### src/rtl/pipeline_ctrl_pkg.sv
// Shared types and constants for the pipeline stall/flush controller
// and the hazard/forwarding logic that sits beside it.
package pipeline_ctrl_pkg;

    localparam int REG_W = 5;
    localparam logic [REG_W-1:0] REG_ZERO = 5'd0;

    typedef enum logic [1:0] {
        RUN        = 2'd0,
        MEM_WAIT   = 2'd1,
        POST_FLUSH = 2'd2
    } state_t;

endpackage

### src/rtl/pipeline_hazard_ctrl_if.sv
// Pipeline-side bundle of hazard inputs and stage control outputs.
// master = datapath side, slave = pipeline_hazard_ctrl.
interface pipeline_hazard_ctrl_if #(parameter int CNT_W = 16);
    import pipeline_ctrl_pkg::*;

    logic [REG_W-1:0] id_rs;
    logic [REG_W-1:0] id_rt;
    logic             id_uses_rt;
    logic             idex_memread;
    logic [REG_W-1:0] idex_rt;
    logic             exmem_branch;
    logic             exmem_zero;
    logic             mem_req;
    logic             mem_ready;

    logic             pc_en;
    logic             ifid_en;
    logic             ifid_flush;
    logic             idex_en;
    logic             idex_flush;
    logic             exmem_en;
    logic             exmem_flush;
    logic             mem_timeout;
    logic [CNT_W-1:0] stall_count;
    logic [CNT_W-1:0] flush_count;
    state_t           dbg_state;

    // No valid/ready handshake here: every input is a level sampled each
    // cycle, and each control output is valid in the same cycle.
    modport master (
        output id_rs, id_rt, id_uses_rt, idex_memread, idex_rt,
               exmem_branch, exmem_zero, mem_req, mem_ready,
        input  pc_en, ifid_en, ifid_flush, idex_en, idex_flush,
               exmem_en, exmem_flush, mem_timeout, stall_count,
               flush_count, dbg_state
    );

    modport slave (
        input  id_rs, id_rt, id_uses_rt, idex_memread, idex_rt,
               exmem_branch, exmem_zero, mem_req, mem_ready,
        output pc_en, ifid_en, ifid_flush, idex_en, idex_flush,
               exmem_en, exmem_flush, mem_timeout, stall_count,
               flush_count, dbg_state
    );

endinterface

### src/rtl/hazard_detect.sv
// Combinational load-use hazard compare between the ID/EX load and the
// IF/ID consumer; register 0 never hazards.
module hazard_detect
    import pipeline_ctrl_pkg::*;
(
    input  logic [REG_W-1:0] id_rs,
    input  logic [REG_W-1:0] id_rt,
    input  logic             id_uses_rt,
    input  logic             idex_memread,
    input  logic [REG_W-1:0] idex_rt,
    output logic             load_use
);

    logic rs_match;
    logic rt_match;

    always_comb begin
        rs_match = (idex_rt == id_rs);
        rt_match = id_uses_rt && (idex_rt == id_rt);
        load_use = idex_memread && (idex_rt != REG_ZERO) && (rs_match || rt_match);
    end

endmodule

### src/rtl/pipeline_hazard_ctrl.sv
// Stall/flush sequencer for the 5-stage pipeline with memory-wait watchdog.
// Define PIPELINE_HAZARD_PERF_EN to build the stall/flush performance counters.
module pipeline_hazard_ctrl
    import pipeline_ctrl_pkg::*;
#(
    parameter int MEM_TIMEOUT = 16,
    parameter int CNT_W       = 16
) (
    input  logic                   clk,
    input  logic                   reset,
    pipeline_hazard_ctrl_if.slave  bus
);

    localparam int WAIT_W = (MEM_TIMEOUT < 2) ? 1 : $clog2(MEM_TIMEOUT + 1);
    localparam logic [WAIT_W-1:0] WAIT_MAX = WAIT_W'(MEM_TIMEOUT);

    state_t            state;
    logic              run_ok;
    logic [WAIT_W-1:0] wait_cnt;
    logic              timeout_q;
    logic              load_use_raw;
    logic              do_freeze;
    logic              do_flush;
    logic              do_bubble;

    hazard_detect u_hazard_detect (
        .id_rs        (bus.id_rs),
        .id_rt        (bus.id_rt),
        .id_uses_rt   (bus.id_uses_rt),
        .idex_memread (bus.idex_memread),
        .idex_rt      (bus.idex_rt),
        .load_use     (load_use_raw)
    );

    // run_ok holds every control low from reset until the first clean edge.
    always_comb begin
        do_freeze = run_ok && bus.mem_req && !bus.mem_ready;
        do_flush  = run_ok && !do_freeze && bus.exmem_branch && bus.exmem_zero;
        do_bubble = run_ok && !do_freeze && !do_flush && load_use_raw &&
                    (state != POST_FLUSH);
    end

    always_comb begin
        bus.pc_en       = 1'b0;
        bus.ifid_en     = 1'b0;
        bus.ifid_flush  = 1'b0;
        bus.idex_en     = 1'b0;
        bus.idex_flush  = 1'b0;
        bus.exmem_en    = 1'b0;
        bus.exmem_flush = 1'b0;
        if (run_ok && !do_freeze) begin
            if (do_flush) begin
                bus.pc_en       = 1'b1;
                bus.ifid_en     = 1'b1;
                bus.idex_en     = 1'b1;
                bus.exmem_en    = 1'b1;
                bus.ifid_flush  = 1'b1;
                bus.idex_flush  = 1'b1;
                bus.exmem_flush = 1'b1;
            end else if (do_bubble) begin
                bus.idex_en    = 1'b1;
                bus.idex_flush = 1'b1;
                bus.exmem_en   = 1'b1;
            end else begin
                bus.pc_en    = 1'b1;
                bus.ifid_en  = 1'b1;
                bus.idex_en  = 1'b1;
                bus.exmem_en = 1'b1;
            end
        end
    end

    always_ff @(posedge clk or negedge reset) begin
        if (!reset) begin
            state     <= RUN;
            run_ok    <= 1'b0;
            wait_cnt  <= '0;
            timeout_q <= 1'b0;
        end else if (!run_ok) begin
            run_ok <= 1'b1;
        end else if (do_freeze) begin
            state <= MEM_WAIT;
            if (wait_cnt != WAIT_MAX) begin
                wait_cnt <= wait_cnt + 1'b1;
                if (wait_cnt + 1'b1 == WAIT_MAX) begin
                    timeout_q <= 1'b1;
                end
            end
        end else begin
            state    <= do_flush ? POST_FLUSH : RUN;
            wait_cnt <= '0;
        end
    end

    assign bus.mem_timeout = timeout_q;
    assign bus.dbg_state   = state;

`ifdef PIPELINE_HAZARD_PERF_EN
    logic [CNT_W-1:0] stall_q;
    logic [CNT_W-1:0] flush_q;

    always_ff @(posedge clk or negedge reset) begin
        if (!reset) begin
            stall_q <= '0;
            flush_q <= '0;
        end else begin
            if ((do_freeze || do_bubble) && (stall_q != '1)) begin
                stall_q <= stall_q + 1'b1;
            end
            if (do_flush && (flush_q != '1)) begin
                flush_q <= flush_q + 1'b1;
            end
        end
    end

    assign bus.stall_count = stall_q;
    assign bus.flush_count = flush_q;
`else
    assign bus.stall_count = '0;
    assign bus.flush_count = '0;
`endif

endmodule

### src/flat_wrapper.sv
// flat-port wrapper written by rule: the top's interface ports become plain ports
module pipeline_hazard_ctrl_flat import pipeline_ctrl_pkg::*;
#(
    parameter int MEM_TIMEOUT = 16,
    parameter int CNT_W       = 16
)
  (clk, reset, bus_id_rs, bus_id_rt, bus_id_uses_rt, bus_idex_memread, bus_idex_rt, bus_exmem_branch, bus_exmem_zero, bus_mem_req, bus_mem_ready, bus_pc_en, bus_ifid_en, bus_ifid_flush, bus_idex_en, bus_idex_flush, bus_exmem_en, bus_exmem_flush, bus_mem_timeout, bus_stall_count, bus_flush_count, bus_dbg_state);
  pipeline_hazard_ctrl_if #(.CNT_W(CNT_W)) bus_i ();
  input  logic clk;
  input  logic reset;
  input wire logic [$bits(bus_i.id_rs)-1:0] bus_id_rs;
  input wire logic [$bits(bus_i.id_rt)-1:0] bus_id_rt;
  input wire logic [$bits(bus_i.id_uses_rt)-1:0] bus_id_uses_rt;
  input wire logic [$bits(bus_i.idex_memread)-1:0] bus_idex_memread;
  input wire logic [$bits(bus_i.idex_rt)-1:0] bus_idex_rt;
  input wire logic [$bits(bus_i.exmem_branch)-1:0] bus_exmem_branch;
  input wire logic [$bits(bus_i.exmem_zero)-1:0] bus_exmem_zero;
  input wire logic [$bits(bus_i.mem_req)-1:0] bus_mem_req;
  input wire logic [$bits(bus_i.mem_ready)-1:0] bus_mem_ready;
  output wire logic [$bits(bus_i.pc_en)-1:0] bus_pc_en;
  output wire logic [$bits(bus_i.ifid_en)-1:0] bus_ifid_en;
  output wire logic [$bits(bus_i.ifid_flush)-1:0] bus_ifid_flush;
  output wire logic [$bits(bus_i.idex_en)-1:0] bus_idex_en;
  output wire logic [$bits(bus_i.idex_flush)-1:0] bus_idex_flush;
  output wire logic [$bits(bus_i.exmem_en)-1:0] bus_exmem_en;
  output wire logic [$bits(bus_i.exmem_flush)-1:0] bus_exmem_flush;
  output wire logic [$bits(bus_i.mem_timeout)-1:0] bus_mem_timeout;
  output wire logic [$bits(bus_i.stall_count)-1:0] bus_stall_count;
  output wire logic [$bits(bus_i.flush_count)-1:0] bus_flush_count;
  output wire logic [$bits(bus_i.dbg_state)-1:0] bus_dbg_state;
  assign bus_i.id_rs = bus_id_rs;
  assign bus_i.id_rt = bus_id_rt;
  assign bus_i.id_uses_rt = bus_id_uses_rt;
  assign bus_i.idex_memread = bus_idex_memread;
  assign bus_i.idex_rt = bus_idex_rt;
  assign bus_i.exmem_branch = bus_exmem_branch;
  assign bus_i.exmem_zero = bus_exmem_zero;
  assign bus_i.mem_req = bus_mem_req;
  assign bus_i.mem_ready = bus_mem_ready;
  assign bus_pc_en = bus_i.pc_en;
  assign bus_ifid_en = bus_i.ifid_en;
  assign bus_ifid_flush = bus_i.ifid_flush;
  assign bus_idex_en = bus_i.idex_en;
  assign bus_idex_flush = bus_i.idex_flush;
  assign bus_exmem_en = bus_i.exmem_en;
  assign bus_exmem_flush = bus_i.exmem_flush;
  assign bus_mem_timeout = bus_i.mem_timeout;
  assign bus_stall_count = bus_i.stall_count;
  assign bus_flush_count = bus_i.flush_count;
  assign bus_dbg_state = bus_i.dbg_state;
  pipeline_hazard_ctrl #(.MEM_TIMEOUT(MEM_TIMEOUT), .CNT_W(CNT_W)) u_core (.clk(clk), .reset(reset), .bus(bus_i));
endmodule
### config.mk
export PLATFORM = asap7
export DESIGN_NAME = pipeline_hazard_ctrl_flat
export DESIGN_NICKNAME = d
export VERILOG_FILES = /design/src/rtl/pipeline_ctrl_pkg.sv /design/src/rtl/pipeline_hazard_ctrl_if.sv /design/src/rtl/hazard_detect.sv /design/src/rtl/pipeline_hazard_ctrl.sv /design/src/flat_wrapper.sv
export SDC_FILE = /design/constraint.sdc
export NUM_CORES = 1
export LEC_CHECK = 0
export BUFFER_PORTS_ARGS = -buffer_cell BUFx4_ASAP7_75t_R
export CAP_MARGIN = 10
export CORE_ASPECT_RATIO = 1.1
export CORE_MARGIN = 1
export CORE_UTILIZATION = 39
export CORNER = TC
export DETAILED_ROUTE_END_ITERATION = 8
export PLACE_DENSITY = 0.78
export SKIP_LAST_GASP = 1
export SLEW_MARGIN = 20
export SYNTH_ARGS = -nofsm -noshare
export SYNTH_HDL_FRONTEND = slang
export SYNTH_SLANG_ARGS = --single-unit
### constraint.sdc
# times in ps, capacitances in fF
create_clock -name clk -period 220 [get_ports clk]
set_clock_uncertainty 5 [all_clocks]
set_input_delay 44 -clock clk [delete_from_list [all_inputs] [get_ports clk]]
set_output_delay 44 -clock clk [all_outputs]
set_load 1 [all_outputs]
### asap7_excerpts/config.mk
# From asap7/config.mk (excerpt)
# A value set with ?= is a default, which the design's own settings replace.
export DONT_USE_CELLS          = *x1p*_ASAP7* *xp*_ASAP7*
export DONT_USE_CELLS          += SDF* ICG*
export MIN_ROUTING_LAYER       ?= M2
export MIN_CLK_ROUTING_LAYER   ?= M4
export MAX_ROUTING_LAYER       ?= M7
### asap7_excerpts/tech.lef
# From asap7/lef/asap7_tech_1x_201209.lef (excerpt)
LAYER M1
  TYPE ROUTING ;
  DIRECTION VERTICAL ;
  PITCH 0.036 ;
  WIDTH 0.018 ;
END M1
LAYER M2
  TYPE ROUTING ;
  DIRECTION HORIZONTAL ;
  WIDTH 0.018 ;
  PITCH 0.045 0.036 ;
END M2
LAYER M3
  TYPE ROUTING ;
  DIRECTION VERTICAL ;
  PITCH 0.036 ;
  WIDTH 0.018 ;
END M3
LAYER M4
  TYPE ROUTING ;
  DIRECTION HORIZONTAL ;
  PITCH 0.048 ;
  WIDTH 0.024 ;
END M4
LAYER M5
  TYPE ROUTING ;
  DIRECTION VERTICAL ;
  PITCH 0.048 ;
  WIDTH 0.024 ;
END M5
LAYER M6
  TYPE ROUTING ;
  DIRECTION HORIZONTAL ;
  PITCH 0.064 ;
  WIDTH 0.032 ;
END M6
LAYER M7
  TYPE ROUTING ;
  DIRECTION VERTICAL ;
  PITCH 0.064 ;
  WIDTH 0.032 ;
  TYPE ROUTING ;
  DIRECTION VERTICAL ;
END M7
# From asap7/lef/asap7sc7p5t_28_R_1x_220121a.lef (excerpt)
SITE asap7sc7p5t
  CLASS CORE ;
  SIZE 0.054 BY 0.270 ;
END asap7sc7p5t
### asap7_excerpts/setRC.tcl
# From asap7/setRC.tcl (excerpt)
# Resistance in kohm and capacitance in fF, per um of wire. Final timing uses extracted values instead.
set_layer_rc -layer M2 -resistance 4.62311E-02 -capacitance 1.84542E-01
set_layer_rc -layer M3 -resistance 3.63251E-02 -capacitance 1.53955E-01
set_layer_rc -layer M4 -resistance 2.03083E-02 -capacitance 1.89434E-01
set_layer_rc -layer M5 -resistance 1.93005E-02 -capacitance 1.71593E-01
set_layer_rc -layer M6 -resistance 1.18619E-02 -capacitance 1.76146E-01
set_layer_rc -layer M7 -resistance 1.25311E-02 -capacitance 1.47030E-01
set_wire_rc -signal -resistance 3.23151E-02 -capacitance 1.73323E-01
set_wire_rc -clock -resistance 5.13971E-02 -capacitance 1.44549E-01
### asap7_excerpts/cells.lib
/* An excerpt, not the whole library; the values are those that the flow read. Cells: for some kinds
   of gate, the type with the most instances after synthesis of run 1. Some cells of the worst setup
   path after synthesis of run 1 are included. Some of that path's arcs have their delay table, with
   only the index points near the path's slews and loads. Of an arc's conditions, only those that
   set its delay on the path are kept. Further tables are examples, with their first few index
   points only. Units and nominal conditions, the same in each file, are given once. Other cells,
   attributes and tables are omitted. */
/* asap7/lib/NLDM/asap7sc7p5t_AO_RVT_TT_nldm_211120.lib.gz */
library (asap7sc7p5t_AO_RVT_TT_nldm_211120) {
  delay_model : table_lookup;
  capacitive_load_unit (1,ff);
  leakage_power_unit : "1pW";
  time_unit : "1ps";
  voltage_unit : "1V";
  input_threshold_pct_fall : 50;
  input_threshold_pct_rise : 50;
  nom_temperature : 25;
  nom_voltage : 0.7;
  output_threshold_pct_fall : 50;
  output_threshold_pct_rise : 50;
  slew_lower_threshold_pct_fall : 10;
  slew_lower_threshold_pct_rise : 10;
  slew_upper_threshold_pct_fall : 90;
  slew_upper_threshold_pct_rise : 90;
  operating_conditions (PVT_0P7V_25C) {
    process : 1;
    temperature : 25;
    voltage : 0.7;
  }
  lu_table_template (delay_template_7x7_x1) {
    variable_1 : input_net_transition;
    variable_2 : total_output_net_capacitance;
  }
  cell (AOI211x1_ASAP7_75t_R) {
    area : 0.17496;
    pin (Y) {
      direction : output;
      function : "(!A1 * !B * !C) + (!A2 * !B * !C)";
      timing () {
        related_pin : "A1";
        timing_sense : negative_unate;
        timing_type : combinational;
        cell_fall (delay_template_7x7_x1) {
          index_1 ("10, 20, 40, 80");
          index_2 ("1.44, 2.88");
          values ( \
            "19.7768, 28.1472", \
            "22.1262, 30.5335", \
            "26.6168, 35.3856", \
            "33.9003, 43.6982" \
          );
        }
      }
    }
    pin (A1) {
      direction : input;
      capacitance : 0.821352;
    }
    pin (A2) {
      direction : input;
      capacitance : 0.905058;
    }
    pin (B) {
      direction : input;
      capacitance : 0.880672;
    }
    pin (C) {
      direction : input;
      capacitance : 0.96419;
    }
  }
}
/* asap7/lib/NLDM/asap7sc7p5t_INVBUF_RVT_TT_nldm_220122.lib.gz */
library (asap7sc7p5t_INVBUF_RVT_TT_nldm_211120) {
  lu_table_template (delay_template_7x7_x1) {
    variable_1 : input_net_transition;
    variable_2 : total_output_net_capacitance;
  }
  power_lut_template (power_template_7x7_x1) {
    variable_1 : input_transition_time;
    variable_2 : total_output_net_capacitance;
  }
  cell (BUFx2_ASAP7_75t_R) {
    area : 0.0729;
    leakage_power () {
      value : 136.426;
    }
    pin (Y) {
      direction : output;
      function : "A";
      timing () {
        related_pin : "A";
        timing_sense : positive_unate;
        timing_type : combinational;
        cell_fall (delay_template_7x7_x1) {
          index_1 ("20, 40");
          index_2 ("1.44, 2.88");
          values ( \
            "23.8343, 26.8191", \
            "30.2713, 33.4216" \
          );
        }
      }
      internal_power () {
        related_pin : "A";
        rise_power (power_template_7x7_x1) {
          index_1 ("5, 10, 20");
          index_2 ("1.44, 2.88, 5.76");
          values ( \
            "0.173793, 0.182104, 0.189609", \
            "0.170148, 0.177769, 0.186268", \
            "0.162561, 0.167426, 0.172883" \
          );
        }
      }
    }
    pin (A) {
      direction : input;
      capacitance : 0.534279;
    }
  }
  cell (INVx1_ASAP7_75t_R) {
    area : 0.04374;
    leakage_power () {
      value : 51.1588;
    }
    pin (Y) {
      direction : output;
      function : "!A";
      timing () {
        related_pin : "A";
        timing_sense : negative_unate;
        timing_type : combinational;
        cell_rise (delay_template_7x7_x1) {
          index_1 ("20, 40");
          index_2 ("1.44, 2.88, 5.76");
          values ( \
            "15.2686, 21.1646, 32.4575", \
            "20.6986, 28.2361, 39.9619" \
          );
        }
      }
    }
    pin (A) {
      direction : input;
      capacitance : 0.619928;
    }
  }
}
/* asap7/lib/NLDM/asap7sc7p5t_OA_RVT_TT_nldm_211120.lib.gz */
library (asap7sc7p5t_OA_RVT_TT_nldm_211120) {
  lu_table_template (delay_template_7x7_x1) {
    variable_1 : input_net_transition;
    variable_2 : total_output_net_capacitance;
  }
  cell (OA21x2_ASAP7_75t_R) {
    area : 0.10206;
    pin (Y) {
      direction : output;
      function : "(A1 * B) + (A2 * B)";
      timing () {
        related_pin : "B";
        timing_sense : positive_unate;
        timing_type : combinational;
        when : "(A1 * !A2)";
        cell_rise (delay_template_7x7_x1) {
          index_1 ("20, 40");
          index_2 ("1.44, 2.88");
          values ( \
            "25.2324, 28.9025", \
            "29.2952, 33.0099" \
          );
        }
      }
    }
    pin (A1) {
      direction : input;
      capacitance : 0.554684;
    }
    pin (A2) {
      direction : input;
      capacitance : 0.584891;
    }
    pin (B) {
      direction : input;
      capacitance : 0.572654;
    }
  }
}
/* asap7/lib/NLDM/asap7sc7p5t_SEQ_RVT_TT_nldm_220123.lib */
library (asap7sc7p5t_SEQ_RVT_TT_nldm_220123) {
  lu_table_template (delay_template_7x7) {
    variable_1 : input_net_transition;
    variable_2 : total_output_net_capacitance;
  }
  power_lut_template (passive_power_template_7x1) {
    variable_1 : input_transition_time;
  }
  cell (DFFASRHQNx1_ASAP7_75t_R) {
    area : 0.37908;
    leakage_power () {
      value : 288.555;
    }
    pin (QN) {
      direction : output;
      function : "IQN";
      timing () {
        related_pin : "CLK";
        timing_sense : non_unate;
        timing_type : rising_edge;
        cell_fall (delay_template_7x7) {
          index_1 ("5, 10");
          index_2 ("0.72, 1.44");
          values ( \
            "52.3163, 58.133", \
            "54.0278, 59.8579" \
          );
        }
      }
    }
    pin (CLK) {
      direction : input;
      capacitance : 0.462899;
      internal_power () {
        when : "(!D * !RESETN * !SETN * !QN)";
        rise_power (passive_power_template_7x1) {
          index_1 ("5, 10, 20");
          values ( \
            "0.267014, 0.264108, 0.259228" \
          );
        }
      }
    }
    pin (D) {
      direction : input;
      capacitance : 0.561679;
    }
    pin (RESETN) {
      direction : input;
      capacitance : 0.73979;
    }
    pin (SETN) {
      direction : input;
      capacitance : 1.07945;
    }
    ff (IQN,IQNN) {
      clear : "!SETN";
      clocked_on : "CLK";
      next_state : "!D";
      preset : "!RESETN";
    }
  }
}
/* asap7/lib/NLDM/asap7sc7p5t_SIMPLE_RVT_TT_nldm_211120.lib.gz */
library (asap7sc7p5t_SIMPLE_RVT_TT_nldm_211120) {
  lu_table_template (delay_template_7x7_x1) {
    variable_1 : input_net_transition;
    variable_2 : total_output_net_capacitance;
  }
  cell (AND4x1_ASAP7_75t_R) {
    area : 0.10206;
    pin (Y) {
      direction : output;
      function : "(A * B * C * D)";
      timing () {
        related_pin : "B";
        timing_sense : positive_unate;
        timing_type : combinational;
        cell_rise (delay_template_7x7_x1) {
          index_1 ("10, 20");
          index_2 ("0.72, 1.44");
          values ( \
            "29.0644, 33.2194", \
            "31.2459, 35.3909" \
          );
        }
      }
    }
    pin (A) {
      direction : input;
      capacitance : 0.59462;
    }
    pin (B) {
      direction : input;
      capacitance : 0.552521;
    }
    pin (C) {
      direction : input;
      capacitance : 0.549304;
    }
    pin (D) {
      direction : input;
      capacitance : 0.567779;
    }
  }
  cell (XNOR2x2_ASAP7_75t_R) {
    area : 0.16038;
    leakage_power () {
      value : 236.537;
    }
    pin (Y) {
      direction : output;
      function : "(A * B) + (!A * !B)";
    }
    pin (A) {
      direction : input;
      capacitance : 0.972655;
    }
    pin (B) {
      direction : input;
      capacitance : 0.940348;
    }
  }
}
======== After elaboration in Yosys (flattened, before gate mapping) ========
Index checks and enable logic that the tools add are counted.
storage, ports and cells
  register bits ........................... 9
  bits of input ports ..................... 23
  logic and storage cells ................. 42
  output and inout port bits .............. 42
cells by class
  add/sub/neg operators ................... 1
  muxes and demuxes ....................... 13
  reductions and logical operators ........ 18
  eq/ne operators ......................... 6
operators by type and width
  cell                                                           count
  1-bit logical AND                                              11
  5-bit == test                                                  2
  5-bit 2-to-1 mux                                               2
  1-bit 2-to-1 mux                                               9
  5-bit by 1-bit adder with 5-bit output, second input constant  1
  5-bit == test, second input constant                           1
  5-bit != test, second input constant                           1
  5-bit nonzero test                                             1
  2-bit 2-to-1 mux                                               2
  2-bit != test, second input constant                           2
  4-bit AND reduction                                            1
  1-bit zero test                                                3
  2-bit AND reduction                                            1
  1-bit logical OR                                               1

======== Logic depth before layout (Yosys ltp) ========
Gate-level depths: netlist of run 1.
  word-level depth ........................ 13
  gate-level depth with buffers ........... 6
  depth with buffers taken out ............ 4

======== Cells and area by module ========
A second synthesis of run 1 with hierarchy kept.
unflattened totals
  cells, all modules ...................... 102
  area total of the unflattened synthesis .. 11.999 µm²
by module, submodules not included
  module                cells an instance  instances  area each (µm²)  sequential area each (µm²)
  pipeline_hazard_ctrl  87                 1          9.783            3.412
  hazard_detect         15                 1          2.216            0.000

======== Worst setup path before layout of run 1 ========
Ideal clock, no wire load.
  path kind ............................... reg-to-output
  start ................................... register u_core.run_ok
  end ..................................... output bus_pc_en
  cell stages (with the launch flop) ...... 7
  path buffers ............................ 2
  data required time ...................... 171.0 ps
  slack ................................... -35.8 ps
  arrival time ............................ 206.8 ps
  cell sequence ........................... DFFASRHQNx1 > INVx1 > OA21x2 > BUFx2 > AND4x1 > AOI211x1 > BUFx2
on the way
  cells in the longest elaborated chain, start to end .. 13
RTL lines
  item                             line                                                                                source
  from (decl)                      pipeline_hazard_ctrl.sv:18                                                          logic run_ok;
  from (signal assigned)           pipeline_hazard_ctrl.sv:76                                                          run_ok <= 1'b0;
  from (signal assigned)           pipeline_hazard_ctrl.sv:80                                                          run_ok <= 1'b1;
  1-bit logical AND (2 in series)  pipeline_hazard_ctrl.sv:37                                                          do_freeze = run_ok && bus.mem_req && !bus.mem_ready;
  1-bit zero test                  pipeline_hazard_ctrl.sv:38, pipeline_hazard_ctrl.sv:39, pipeline_hazard_ctrl.sv:51
  1-bit logical AND (*)            pipeline_hazard_ctrl.sv:38, pipeline_hazard_ctrl.sv:39, pipeline_hazard_ctrl.sv:51
  1-bit logical AND (2 in series)  pipeline_hazard_ctrl.sv:38                                                          do_flush = run_ok && !do_freeze && bus.exmem_branch && bus.exmem_zero;
  1-bit zero test                  pipeline_hazard_ctrl.sv:39                                                          do_bubble = run_ok && !do_freeze && !do_flush && load_use_raw &&
  1-bit logical AND (3 in series)  pipeline_hazard_ctrl.sv:39
  1-bit 2-to-1 mux (2 in series)   n/a
  1-bit 2-to-1 mux (*)             n/a
  to (decl)                        flat_wrapper.sv:20                                                                  output wire logic [$bits(bus_i.pc_en)-1:0] bus_pc_en;
Mark *: on every way between the ends. The rest lies on a longest branch, timed or not.

======== Final worst setup path of run 1 ========
  start ................................... register u_core.run_ok
  end ..................................... output bus_ifid_en
on the way
  cells in the longest elaborated chain, start to end .. 13
RTL lines
  item                             line                                                                                source
  1-bit logical AND (2 in series)  pipeline_hazard_ctrl.sv:37
  1-bit zero test                  pipeline_hazard_ctrl.sv:38, pipeline_hazard_ctrl.sv:39, pipeline_hazard_ctrl.sv:51
  1-bit logical AND (*)            pipeline_hazard_ctrl.sv:38, pipeline_hazard_ctrl.sv:39, pipeline_hazard_ctrl.sv:51
  1-bit logical AND (2 in series)  pipeline_hazard_ctrl.sv:38
  1-bit zero test                  pipeline_hazard_ctrl.sv:39
  1-bit logical AND (3 in series)  pipeline_hazard_ctrl.sv:39
  1-bit 2-to-1 mux                 pipeline_hazard_ctrl.sv:60                                                          end else if (do_bubble) begin
  1-bit 2-to-1 mux                 pipeline_hazard_ctrl.sv:52                                                          if (do_flush) begin
  1-bit 2-to-1 mux (*)             pipeline_hazard_ctrl.sv:51                                                          if (run_ok && !do_freeze) begin
  to (decl)                        flat_wrapper.sv:21                                                                  output wire logic [$bits(bus_i.ifid_en)-1:0] bus_ifid_en;
Marks and branches as above.

======== Cells and area after synthesis of run 1, for the excerpt's cell types ========
cells by type
  library cell                   count  area of all instances (µm²)
  BUFx2                          36     2.624
  XNOR2x2                        11     1.764
  DFFASRHQNx1                    9      3.412
  INVx1                          7      0.306
  OA21x2                         5      0.510
  AND4x1                         2      0.204
  AOI211x1                       1      0.175
  types not in the excerpt (17)  29     2.887
  all cells                      100    11.883

======== Slew, load and delay along the worst setup path after synthesis of run 1 ========
Ideal clock, no wire load.
launch
  path kind ............................... reg-to-output
  launch clock arrival .................... 0.0 ps
arc by arc
  library cell  arc        edges         input transition (ps)  load (fF)  arc delay (ps)  arrival at the output (ps)
  DFFASRHQNx1   CLK -> QN  rise -> fall  0.0                    1.25       54.9            54.9
  INVx1         A -> Y     fall -> rise  26.0                   2.22       20.3            75.2
  OA21x2        B -> Y     rise -> rise  25.4                   0.53       24.0            99.2
  BUFx2         A -> Y     rise -> rise  8.6                    3.60       23.3            122.5
  AND4x1        B -> Y     rise -> rise  19.8                   1.37       34.9            157.5
  AOI211x1      A1 -> Y    rise -> fall  20.3                   1.53       22.7            180.2
  BUFx2         A -> Y     fall -> fall  31.4                   1.00       26.6            206.8
at the end point
  arrival time ............................ 206.8 ps
  data required time ...................... 171.0 ps
  slack ................................... -35.8 ps

==> flow_metrics.tcl, run 1 <==
set metrics [dict create \
    cp.required_ps 171 \
    use_m2_pct 10.2 \
    timing.rr.start "u_core.run_ok" \
    vias 967 \
    fp-row-count 21 \
    layout.nets 182 \
    grt_max_degree 11 \
    io_buffers 32 \
    path_cells "INVx2, OA21x2, AND4x1, AOI211x1, BUFx4" \
    end_kind "output port" \
    clk_pin_slew_ps 19 \
    pin_count 65 \
    synthDistinctLibCells 24 \
    dp.cells 188 \
    finalPower_w 0.000126 \
    switching_share_pct 32.4 \
    top_usage_layer "M3" \
    floorplan.core_area_um2 29.4 \
    fin_area_um2 17.6 \
    powerDensity_nw_per_um2 7200 \
    hold_path.class "in2async" \
    cp.depth 5 \
    maxSlewHeadroom_pct 87.8 \
    area_growth_pct 47.8 \
    stdcell_count 200 \
    critPathKind "reg2out" \
    violations "setup timing" \
    p_switching_w 0.0000409 \
    h-tree-depth 1 \
    crit-reg2reg-capture "u_core.wait_cnt[0]" \
    grt_pass1_wl_um 452 \
    min_period_over_period_pct 128 \
    yosysWarnings 1 \
    wl_um 273 \
    root_buffer "BUFx2" \
    hold_slack_ps 12.1 \
    cap_violations 0 \
    wl_per_cell_um 1.37 \
    p_int_w 0.0000855 \
    hold_viol 0 \
    gr-usage-m4_pct 5.77 \
    setup-violations-final 7 \
    tightest_slew_ps 39.0 \
    ir_worst_vdd_mv 4.43 \
    drive_gt1_share_pct 48.7 \
    track_usage_pct 6.39 \
    clk_path_buf_depth 2 \
    die_y_um 7.79 \
    start_util_pct 40.4 \
    ant_nets 0 \
    drc 0 \
    cp_top_family "flip-flops" \
    numClockSinks 9 \
    worst_slack_ps -61.8 \
    avgSynthCellArea_um2 0.119 \
    grt.overflow.total 0 \
    place_area_um2 16.3 \
    drv_slew 0 \
    viasPerCell 4.84 \
    antenna_cells 0 \
    die_w_um 7.26 \
    rsz0062_at_grt "true" \
    cp.arrival_ps 233 \
    grt_pass1_vias 1033 \
    clk-insertion-delay-late_ps 39 \
    grtUsagem3_pct 12.2 \
    yosysSeqAreaShare_pct 28.7 \
    r2r_cells 7 \
    fill_cells 172 \
    pwr-share-comb_pct 43.1 \
    drtIter0Drc 20 \
    cts_tree "built" \
    fp.dieArea_um2 56.6 \
    power.leakage_nw 14.0 \
    first_pass_iters 2 \
    synth.cell_area_um2 11.9 \
    status "finished with violations" \
    cts_made_buffers 3 \
    crit_slowest_cell "DFFASRHQNx1" \
    fin_crit_ps 282 \
    rrSetupSlack_ps 2 \
    power.share.clock_pct 28.1 \
    ys_seq_elements 9 \
    gp_congestion 0.529 \
    syn-instance-count 100 \
    seqPwrFrac_pct 28.8 \
    dp_hpwl_um 235 \
    worst-path-buf-inv 2 \
    slowest_delay_ps 65 \
    fmax_mhz 3550 \
    cp_max_fo 2 \
    worstSetupStartpointType "flop" \
]
==> metrics by stage <==
step,setup WS [ps],TNS (ps),util (%)
floorplan,-24.6,-43.0,-
global placement,-43.4,-120,55.6
detailed placement,-45.8,-127,55.6
CTS,-64.0,-366,59.2
global route,-72.6,-434,59.8
finish,-61.8,-359,59.8
==> worst register-to-register path: stages, from the launching register on <==
cell and delay (ps):
DFFASRHQNx1 65, INVx2 14, BUFx3 18, BUFx3 15, BUFx3 17, AND3x1 35
NAND2x1 15, OAI22x1 16
==> worst max-delay path by stage <==
stage / from / to / slack [ps]
final: u_core.run_ok / bus_ifid_en / -62
after detailed placement: bus_idex_rt[1] / bus_ifid_en / -46
after global routing: u_core.run_ok / bus_ifid_en / -73
after CTS: u_core.run_ok / bus_ifid_en / -64
after global placement: bus_idex_rt[1] / bus_pc_en / -43
after floorplan: u_core.run_ok / bus_pc_en / -25
==> cells by family after synthesis <==
logic type,after synthesis,synth area share [%]
DFF,9,28.7
AOI/OAI and AO/OA,16,15.3
and+or+nand+nor,17,13.7
other,2,0.736
buffers and inverters,45,26.6
xor gates and xnor gates,11,14.8
==> synthesized netlist by cell type <==
| library cell | count | area, µm² |
|---|---|---|
| XNOR2x2 | 11 | 1.76 |
| TIEHIx1 | 1 | 0.0437 |
| AND2x2 | 2 | 0.175 |
| AOI22x1 | 1 | 0.146 |
| BUFx6f | 1 | 0.146 |
| OR5x1 | 2 | 0.233 |
| BUFx3 | 1 | 0.0875 |
| BUFx2 | 36 | 2.62 |
| AOI21x1 | 1 | 0.117 |
| INVx1 | 7 | 0.306 |
| AO21x1 | 4 | 0.350 |
| AOI211x1 | 1 | 0.175 |
| OAI22x1 | 2 | 0.292 |
| AND4x1 | 2 | 0.204 |
| TIELOx1 | 1 | 0.0437 |
| AND3x1 | 2 | 0.175 |
| AND5x1 | 2 | 0.233 |
| NOR2x1 | 1 | 0.0875 |
| OR2x2 | 1 | 0.0875 |
| OA21x2 | 5 | 0.510 |
| OR3x1 | 2 | 0.175 |
| DFFASRHQNx1 | 9 | 3.41 |
| OAI21x1 | 2 | 0.233 |
| NAND2x1 | 3 | 0.262 |
==> cells in the final DEF (no fill, tap or decap), types with 2 or more instances in the layout <==
| cell | instances |
|---|---|
| AND2x2 | 2 |
| AND4x1 | 2 |
| AND5x1 | 2 |
| AO21x1 | 4 |
| BUFx2 | 5 |
| BUFx3 | 17 |
| BUFx4 | 30 |
| BUFx4f | 2 |
| BUFx6f | 2 |
| DFFASRHQNx1 | 9 |
| INVx1 | 6 |
| NAND2x1 | 3 |
| OA21x2 | 5 |
| OAI21x1 | 2 |
| OAI22x1 | 2 |
| OR3x1 | 2 |
| OR5x1 | 2 |
| TIEHIx1 | 10 |
| TIELOx1 | 32 |
| XNOR2x2 | 11 |
==> sequential cells by signal, indices dropped and copies added (netlist names) <==
signal,cells
u_core.run_ok,1
u_core.wait_cnt,5
u_core.bus.dbg_state,2
u_core.bus.mem_timeout,1
==> layout make-up <==
cell class,count,area [µm²],share of cell area (%)
tie cells,42,1.84,10.5
flip-flops and latches,9,3.41,19.4
well taps,42,1.22,6.97
multi-input cells,44,5.34,30.4
clock buffers,4,0.292,1.66
repair buffers,52,5.15,29.3
inverters,7,0.321,1.83
==> power groups by stage <==
stage               clock network, W   logic, W  registers (W)
floorplan                          0  0.0000375      0.0000376
global placement                   0  0.0000491      0.0000372
detailed placement                 0  0.0000498      0.0000372
CTS                        0.0000362  0.0000537      0.0000364
global route               0.0000380  0.0000573      0.0000365
finish                     0.0000355  0.0000546      0.0000364
==> per-layer routing <==
metal / up-vias / wire length (µm)
M2: 476 / 74
M7: - / 0
M6: 0 / 0
M3: 88 / 123
M5: 0 / 27
M4: 37 / 48
M1: 366 / -
==> what timing repair did <==
action	in CTS	in global routing
pin swaps	1	3
hold endpoints to repair	9	0
gates resized for setup	6	0
hold buffers	1	0
setup buffers	5	2
setup endpoints to repair	7	8
Note: power is estimated with default switching activity, not from simulation.
==> run 2: changes to the inputs <==
- CORE_UTILIZATION: 39 -> 40
- CTS_BUF_LIST: unset -> BUFx4_ASAP7_75t_R
- PLACE_DENSITY: 0.78 -> 0.8
==> flow_metrics.tcl, run 2 (synthesis results as in run 1) <==
set metrics [dict create \
    status "finished with violations" \
    violations "setup timing" \
    final_common_cell "TIELOx1" \
    floorplan.core_area_um2 27.7 \
    path_cells "INVx2, OA21x2, AND4x1, AOI211x1, BUFx4f" \
    min_period_over_period_pct 130 \
    fin_area_um2 17.5 \
    clk_path_buf_depth 2 \
    place_area_um2 16.2 \
    io_buffers 32 \
    area_growth_pct 47.5 \
    fmax_mhz 3490 \
    crit_slowest_cell "DFFASRHQNx1" \
    vias 943 \
    drive_gt1_share_pct 47.7 \
    h-tree-depth 1 \
    end_kind "output port" \
    rsz0062_at_grt "true" \
    cts_made_buffers 3 \
    layout.nets 179 \
    tightest_slew_ps 41.6 \
    wl_m3_um 121 \
    utilization_pct 63.3 \
    finalPower_w 0.000140 \
    grt_pass1_vias 992 \
    pre_cts_ws_ps -43.3 \
    final_cell_mix "TIELOx1, BUFx4, BUFx3" \
    top_register "u_core.wait_cnt" \
    gp_congestion 0.501 \
    critPathKind "reg2out" \
    worst-path-buf-inv 2 \
    grt_pass1_wl_um 424 \
    die_w_um 7.20 \
    hold_viol 0 \
    antenna_cells 0 \
    first_pass_iters 2 \
    pin_count 65 \
    maxSlewHeadroom_pct 87.0 \
    wl_um 269 \
    numClockSinks 9 \
    worst_slack_ps -66.8 \
    track_usage_pct 6.03 \
    cp.required_ps 171 \
    fp.dieArea_um2 55.5 \
    wl_per_cell_um 1.38 \
    setup-violations-final 7 \
    fin_crit_ps 287 \
    viasPerCell 4.84 \
    clk_pin_slew_ps 14 \
    power.leakage_nw 14.3 \
    cp.arrival_ps 238 \
    drc 0 \
    cp_top_family "flip-flops" \
    ant_nets 0 \
    grt.overflow.total 0 \
    worstSetupStartpointType "flop" \
    drv_slew 0 \
    hold_path.class "in2async" \
    cap_violations 0 \
    cts_tree "built" \
    drtIter0Drc 2 \
    grt_max_degree 11 \
    ir_worst_vdd_mv 4.02 \
    dp_hpwl_um 230 \
    powerDensity_nw_per_um2 7970 \
    wl_m2_um 72 \
    start_util_pct 42.9 \
    hold_slack_ps 5.99 \
    root_buffer "BUFx4" \
    fp-row-count 20 \
    die_y_um 7.72 \
    slowest_delay_ps 65 \
    clk-insertion-delay-late_ps 47 \
    cp_max_fo 2 \
    largest_reg_flops 5 \
    m4_length_um 47 \
]
## run 2: changes by cell type in the layout (fill, tap and decap cells not counted), sizes merged
cell  previous run  this run
BUF             56        53
## run 2: worst register-to-register path: stages (launching register included)
cell and delay [ps]:
DFFASRHQNx1 65, INVx2 13, BUFx3 17, BUFx3 15, BUFx3 17, AND3x1 34
NAND2x1 15, OAI22x1 16
## run 2: power by group
| part | leakage (nW) | total [W] | switching (W) | internal [W] |
|---|---|---|---|---|
| clock network | 0.477 | 0.0000495 | 0.0000172 | 0.0000323 |
| registers | 1.43 | 0.0000366 | 0.00000143 | 0.0000351 |
| logic | 12.4 | 0.0000537 | 0.0000222 | 0.0000315 |
## run 2: metrics by stage
stage                     TNS [ps]  instances
after CTS                     -372        193
after global placement        -114        185
after detailed placement      -118        185
final                         -388        195
after floorplan              -43.0        140
after global routing          -436        195
## run 2: routing by layer
layer	up-vias	share of wire, %	track usage [%]
M1	360	-	-
M2	462	27	9.91
M3	88	45	10.8
M4	33	17	5.43
M5	0	10	4.15
M6	0	0	0
M7	-	0	0
## run 2: final cells by class
cell class	instances	area (µm²)
Inverter	7	0.321
Timing Repair Buffer	49	5.04
Fill cell	146	10.2
Tie cell	42	1.84
Multi-Input combinational cell	44	5.34
Clock buffer	4	0.408
Tap cell	40	1.17
Sequential cell	9	3.41
## run 2: final timing paths
kind	to	cells after the start	slack (ps)	start
worst max-delay path	bus_ifid_en	5	-67	u_core.run_ok
worst min-delay path	u_core.bus.dbg_state[1]	2	6	reset
worst max register to register	u_core.wait_cnt[0]	7	5	u_core.run_ok
worst min register to register	u_core.bus.mem_timeout	1	52	u_core.bus.mem_timeout
max in group asynchronous	u_core.wait_cnt[0]	2	191	reset
min in group clk	u_core.bus.mem_timeout	3	27	bus_mem_ready
## run 2: timing repair
action	in CTS	in global routing
setup buffers	3	2
endpoints found under the hold margin	9	0
gates cloned	0	0
resized for setup	5	8
pin swaps	1	0
hold buffers	1	0
endpoints found under the setup margin	7	7
==> run 3: changes to the inputs <==
- SKIP_CTS_REPAIR_TIMING: unset -> 1
==> flow_metrics.tcl, run 3 (synthesis results as in run 1) <==
set metrics [dict create \
    rsz0062_at_grt "true" \
    place_area_um2 16.2 \
    fin_crit_ps 288 \
    pre_cts_ws_ps -43.3 \
    pwr-share-comb_pct 37.8 \
    drc 0 \
    fin_area_um2 17.2 \
    dp_hpwl_um 230 \
    powerDensity_nw_per_um2 8020 \
    fp-row-count 20 \
    path_cells "INVx2, OA21x2, AND4x1, AOI211x1, BUFx4" \
    h-tree-depth 1 \
    viasPerCell 4.83 \
    numClockSinks 9 \
    cts_tree "built" \
    drtIter0Drc 3 \
    multi_input_area_um2 5.34 \
    antenna_cells 0 \
    worst_slack_ps -67.7 \
    hold_path.class "in2async" \
    fp.dieArea_um2 55.5 \
    top_usage_layer "M3" \
    seqPwrFrac_pct 26.5 \
    register_area_um2 3.41 \
    drive_gt1_share_pct 47.1 \
    setup-violations-final 7 \
    floorplan.core_area_um2 27.7 \
    layout.nets 177 \
    wl_um 255 \
    crit_slowest_cell "DFFASRHQNx1" \
    grtUsagem3_pct 10.1 \
    clk_pin_slew_ps 14 \
    area_growth_pct 44.8 \
    ir_worst_vdd_mv 3.95 \
    p_switching_w 0.0000399 \
    use_m2_pct 9.77 \
    cp.arrival_ps 239 \
    die_w_um 7.20 \
    clk-insertion-delay-late_ps 47 \
    power.leakage_nw 13.7 \
    top_register "u_core.wait_cnt" \
    hold_viol 0 \
    finalPower_w 0.000138 \
    switching_share_pct 29.0 \
    status "finished with violations" \
    slowest_delay_ps 65 \
    io_buffers 32 \
    clk_path_buf_depth 2 \
    critPathKind "reg2out" \
    cp.required_ps 171 \
    grt_pass1_vias 975 \
    gr-usage-m4_pct 5.43 \
    maxSlewHeadroom_pct 87.3 \
    first_pass_iters 2 \
    largest_reg_flops 5 \
    drv_slew 0 \
    min_period_over_period_pct 131 \
    pin_count 65 \
    grt_pass1_wl_um 413 \
    fmax_mhz 3480 \
    ant_nets 0 \
    tightest_slew_ps 40.7 \
    end_kind "output port" \
    power.share.clock_pct 35.7 \
    start_util_pct 42.9 \
    worstSetupStartpointType "flop" \
    die_y_um 7.72 \
    p_int_w 0.0000980 \
    final_common_cell "BUFx4" \
    grt_max_degree 11 \
    grt.overflow.total 0 \
    cap_violations 0 \
    final_cell_mix "BUFx4, TIELOx1, BUFx3" \
    track_usage_pct 5.86 \
    wl_per_cell_um 1.32 \
    root_buffer "BUFx4" \
    vias 933 \
    cts_made_buffers 3 \
    cp_max_fo 2 \
    hold_slack_ps 6.22 \
    violations "setup timing" \
    fill_cells 146 \
    gp_congestion 0.501 \
]
-- run 3: final timing paths --
path / startpoint / end / slack (ps) / cells past startpoint
min: reset / u_core.run_ok / 6 / 2
min reg2reg: u_core.bus.mem_timeout / u_core.bus.mem_timeout / 51 / 1
max reg2reg: u_core.wait_cnt[1] / u_core.bus.mem_timeout / 11 / 4
min in group clk: bus_mem_ready / u_core.bus.mem_timeout / 27 / 3
max in group asynchronous: reset / u_core.wait_cnt[2] / 190 / 2
max: u_core.run_ok / bus_ifid_en / -68 / 5
-- run 3: metal layers --
layer	wire length, µm	share of wire [%]	vias up
M1	-	-	356
M2	68	27	460
M3	112	44	84
M4	45	18	33
M5	28	11	0
M6	0	0	0
M7	0	0	-
-- run 3: critical path, delay by kind of cell (launching register included) --
family,cells,cell delay [ps]
buf+inv,2,46
compound gates,2,46
flops,1,65
simple gates,1,33
-- run 3: cell type report --
cell class	instances	area share [%]
inverter	7	1.86
tap	40	6.78
multi-input combinational	44	31.0
clock buffer	4	2.37
timing repair buffer	47	27.5
tie	42	10.7
sequential	9	19.8
-- run 3: through the flow --
stage | TNS, ps | instances | utilization [%]
2_1_floorplan | -43.0 | 140 | -
3_3_place_gp | -114 | 185 | 58.4
3_5_place_dp | -118 | 185 | 58.4
4_1_cts | -334 | 189 | 59.9
5_1_grt | -435 | 193 | 62.1
6_report | -387 | 193 | 62.1
-- run 3: power by group through the flow --
stage | Sequential [W] | Combinational, W | Clock, W
2_1_floorplan | 0.0000376 | 0.0000375 | 0
3_3_place_gp | 0.0000372 | 0.0000485 | 0
3_5_place_dp | 0.0000373 | 0.0000490 | 0
4_1_cts | 0.0000366 | 0.0000491 | 0.0000496
5_1_grt | 0.0000367 | 0.0000548 | 0.0000519
6_report | 0.0000365 | 0.0000522 | 0.0000492
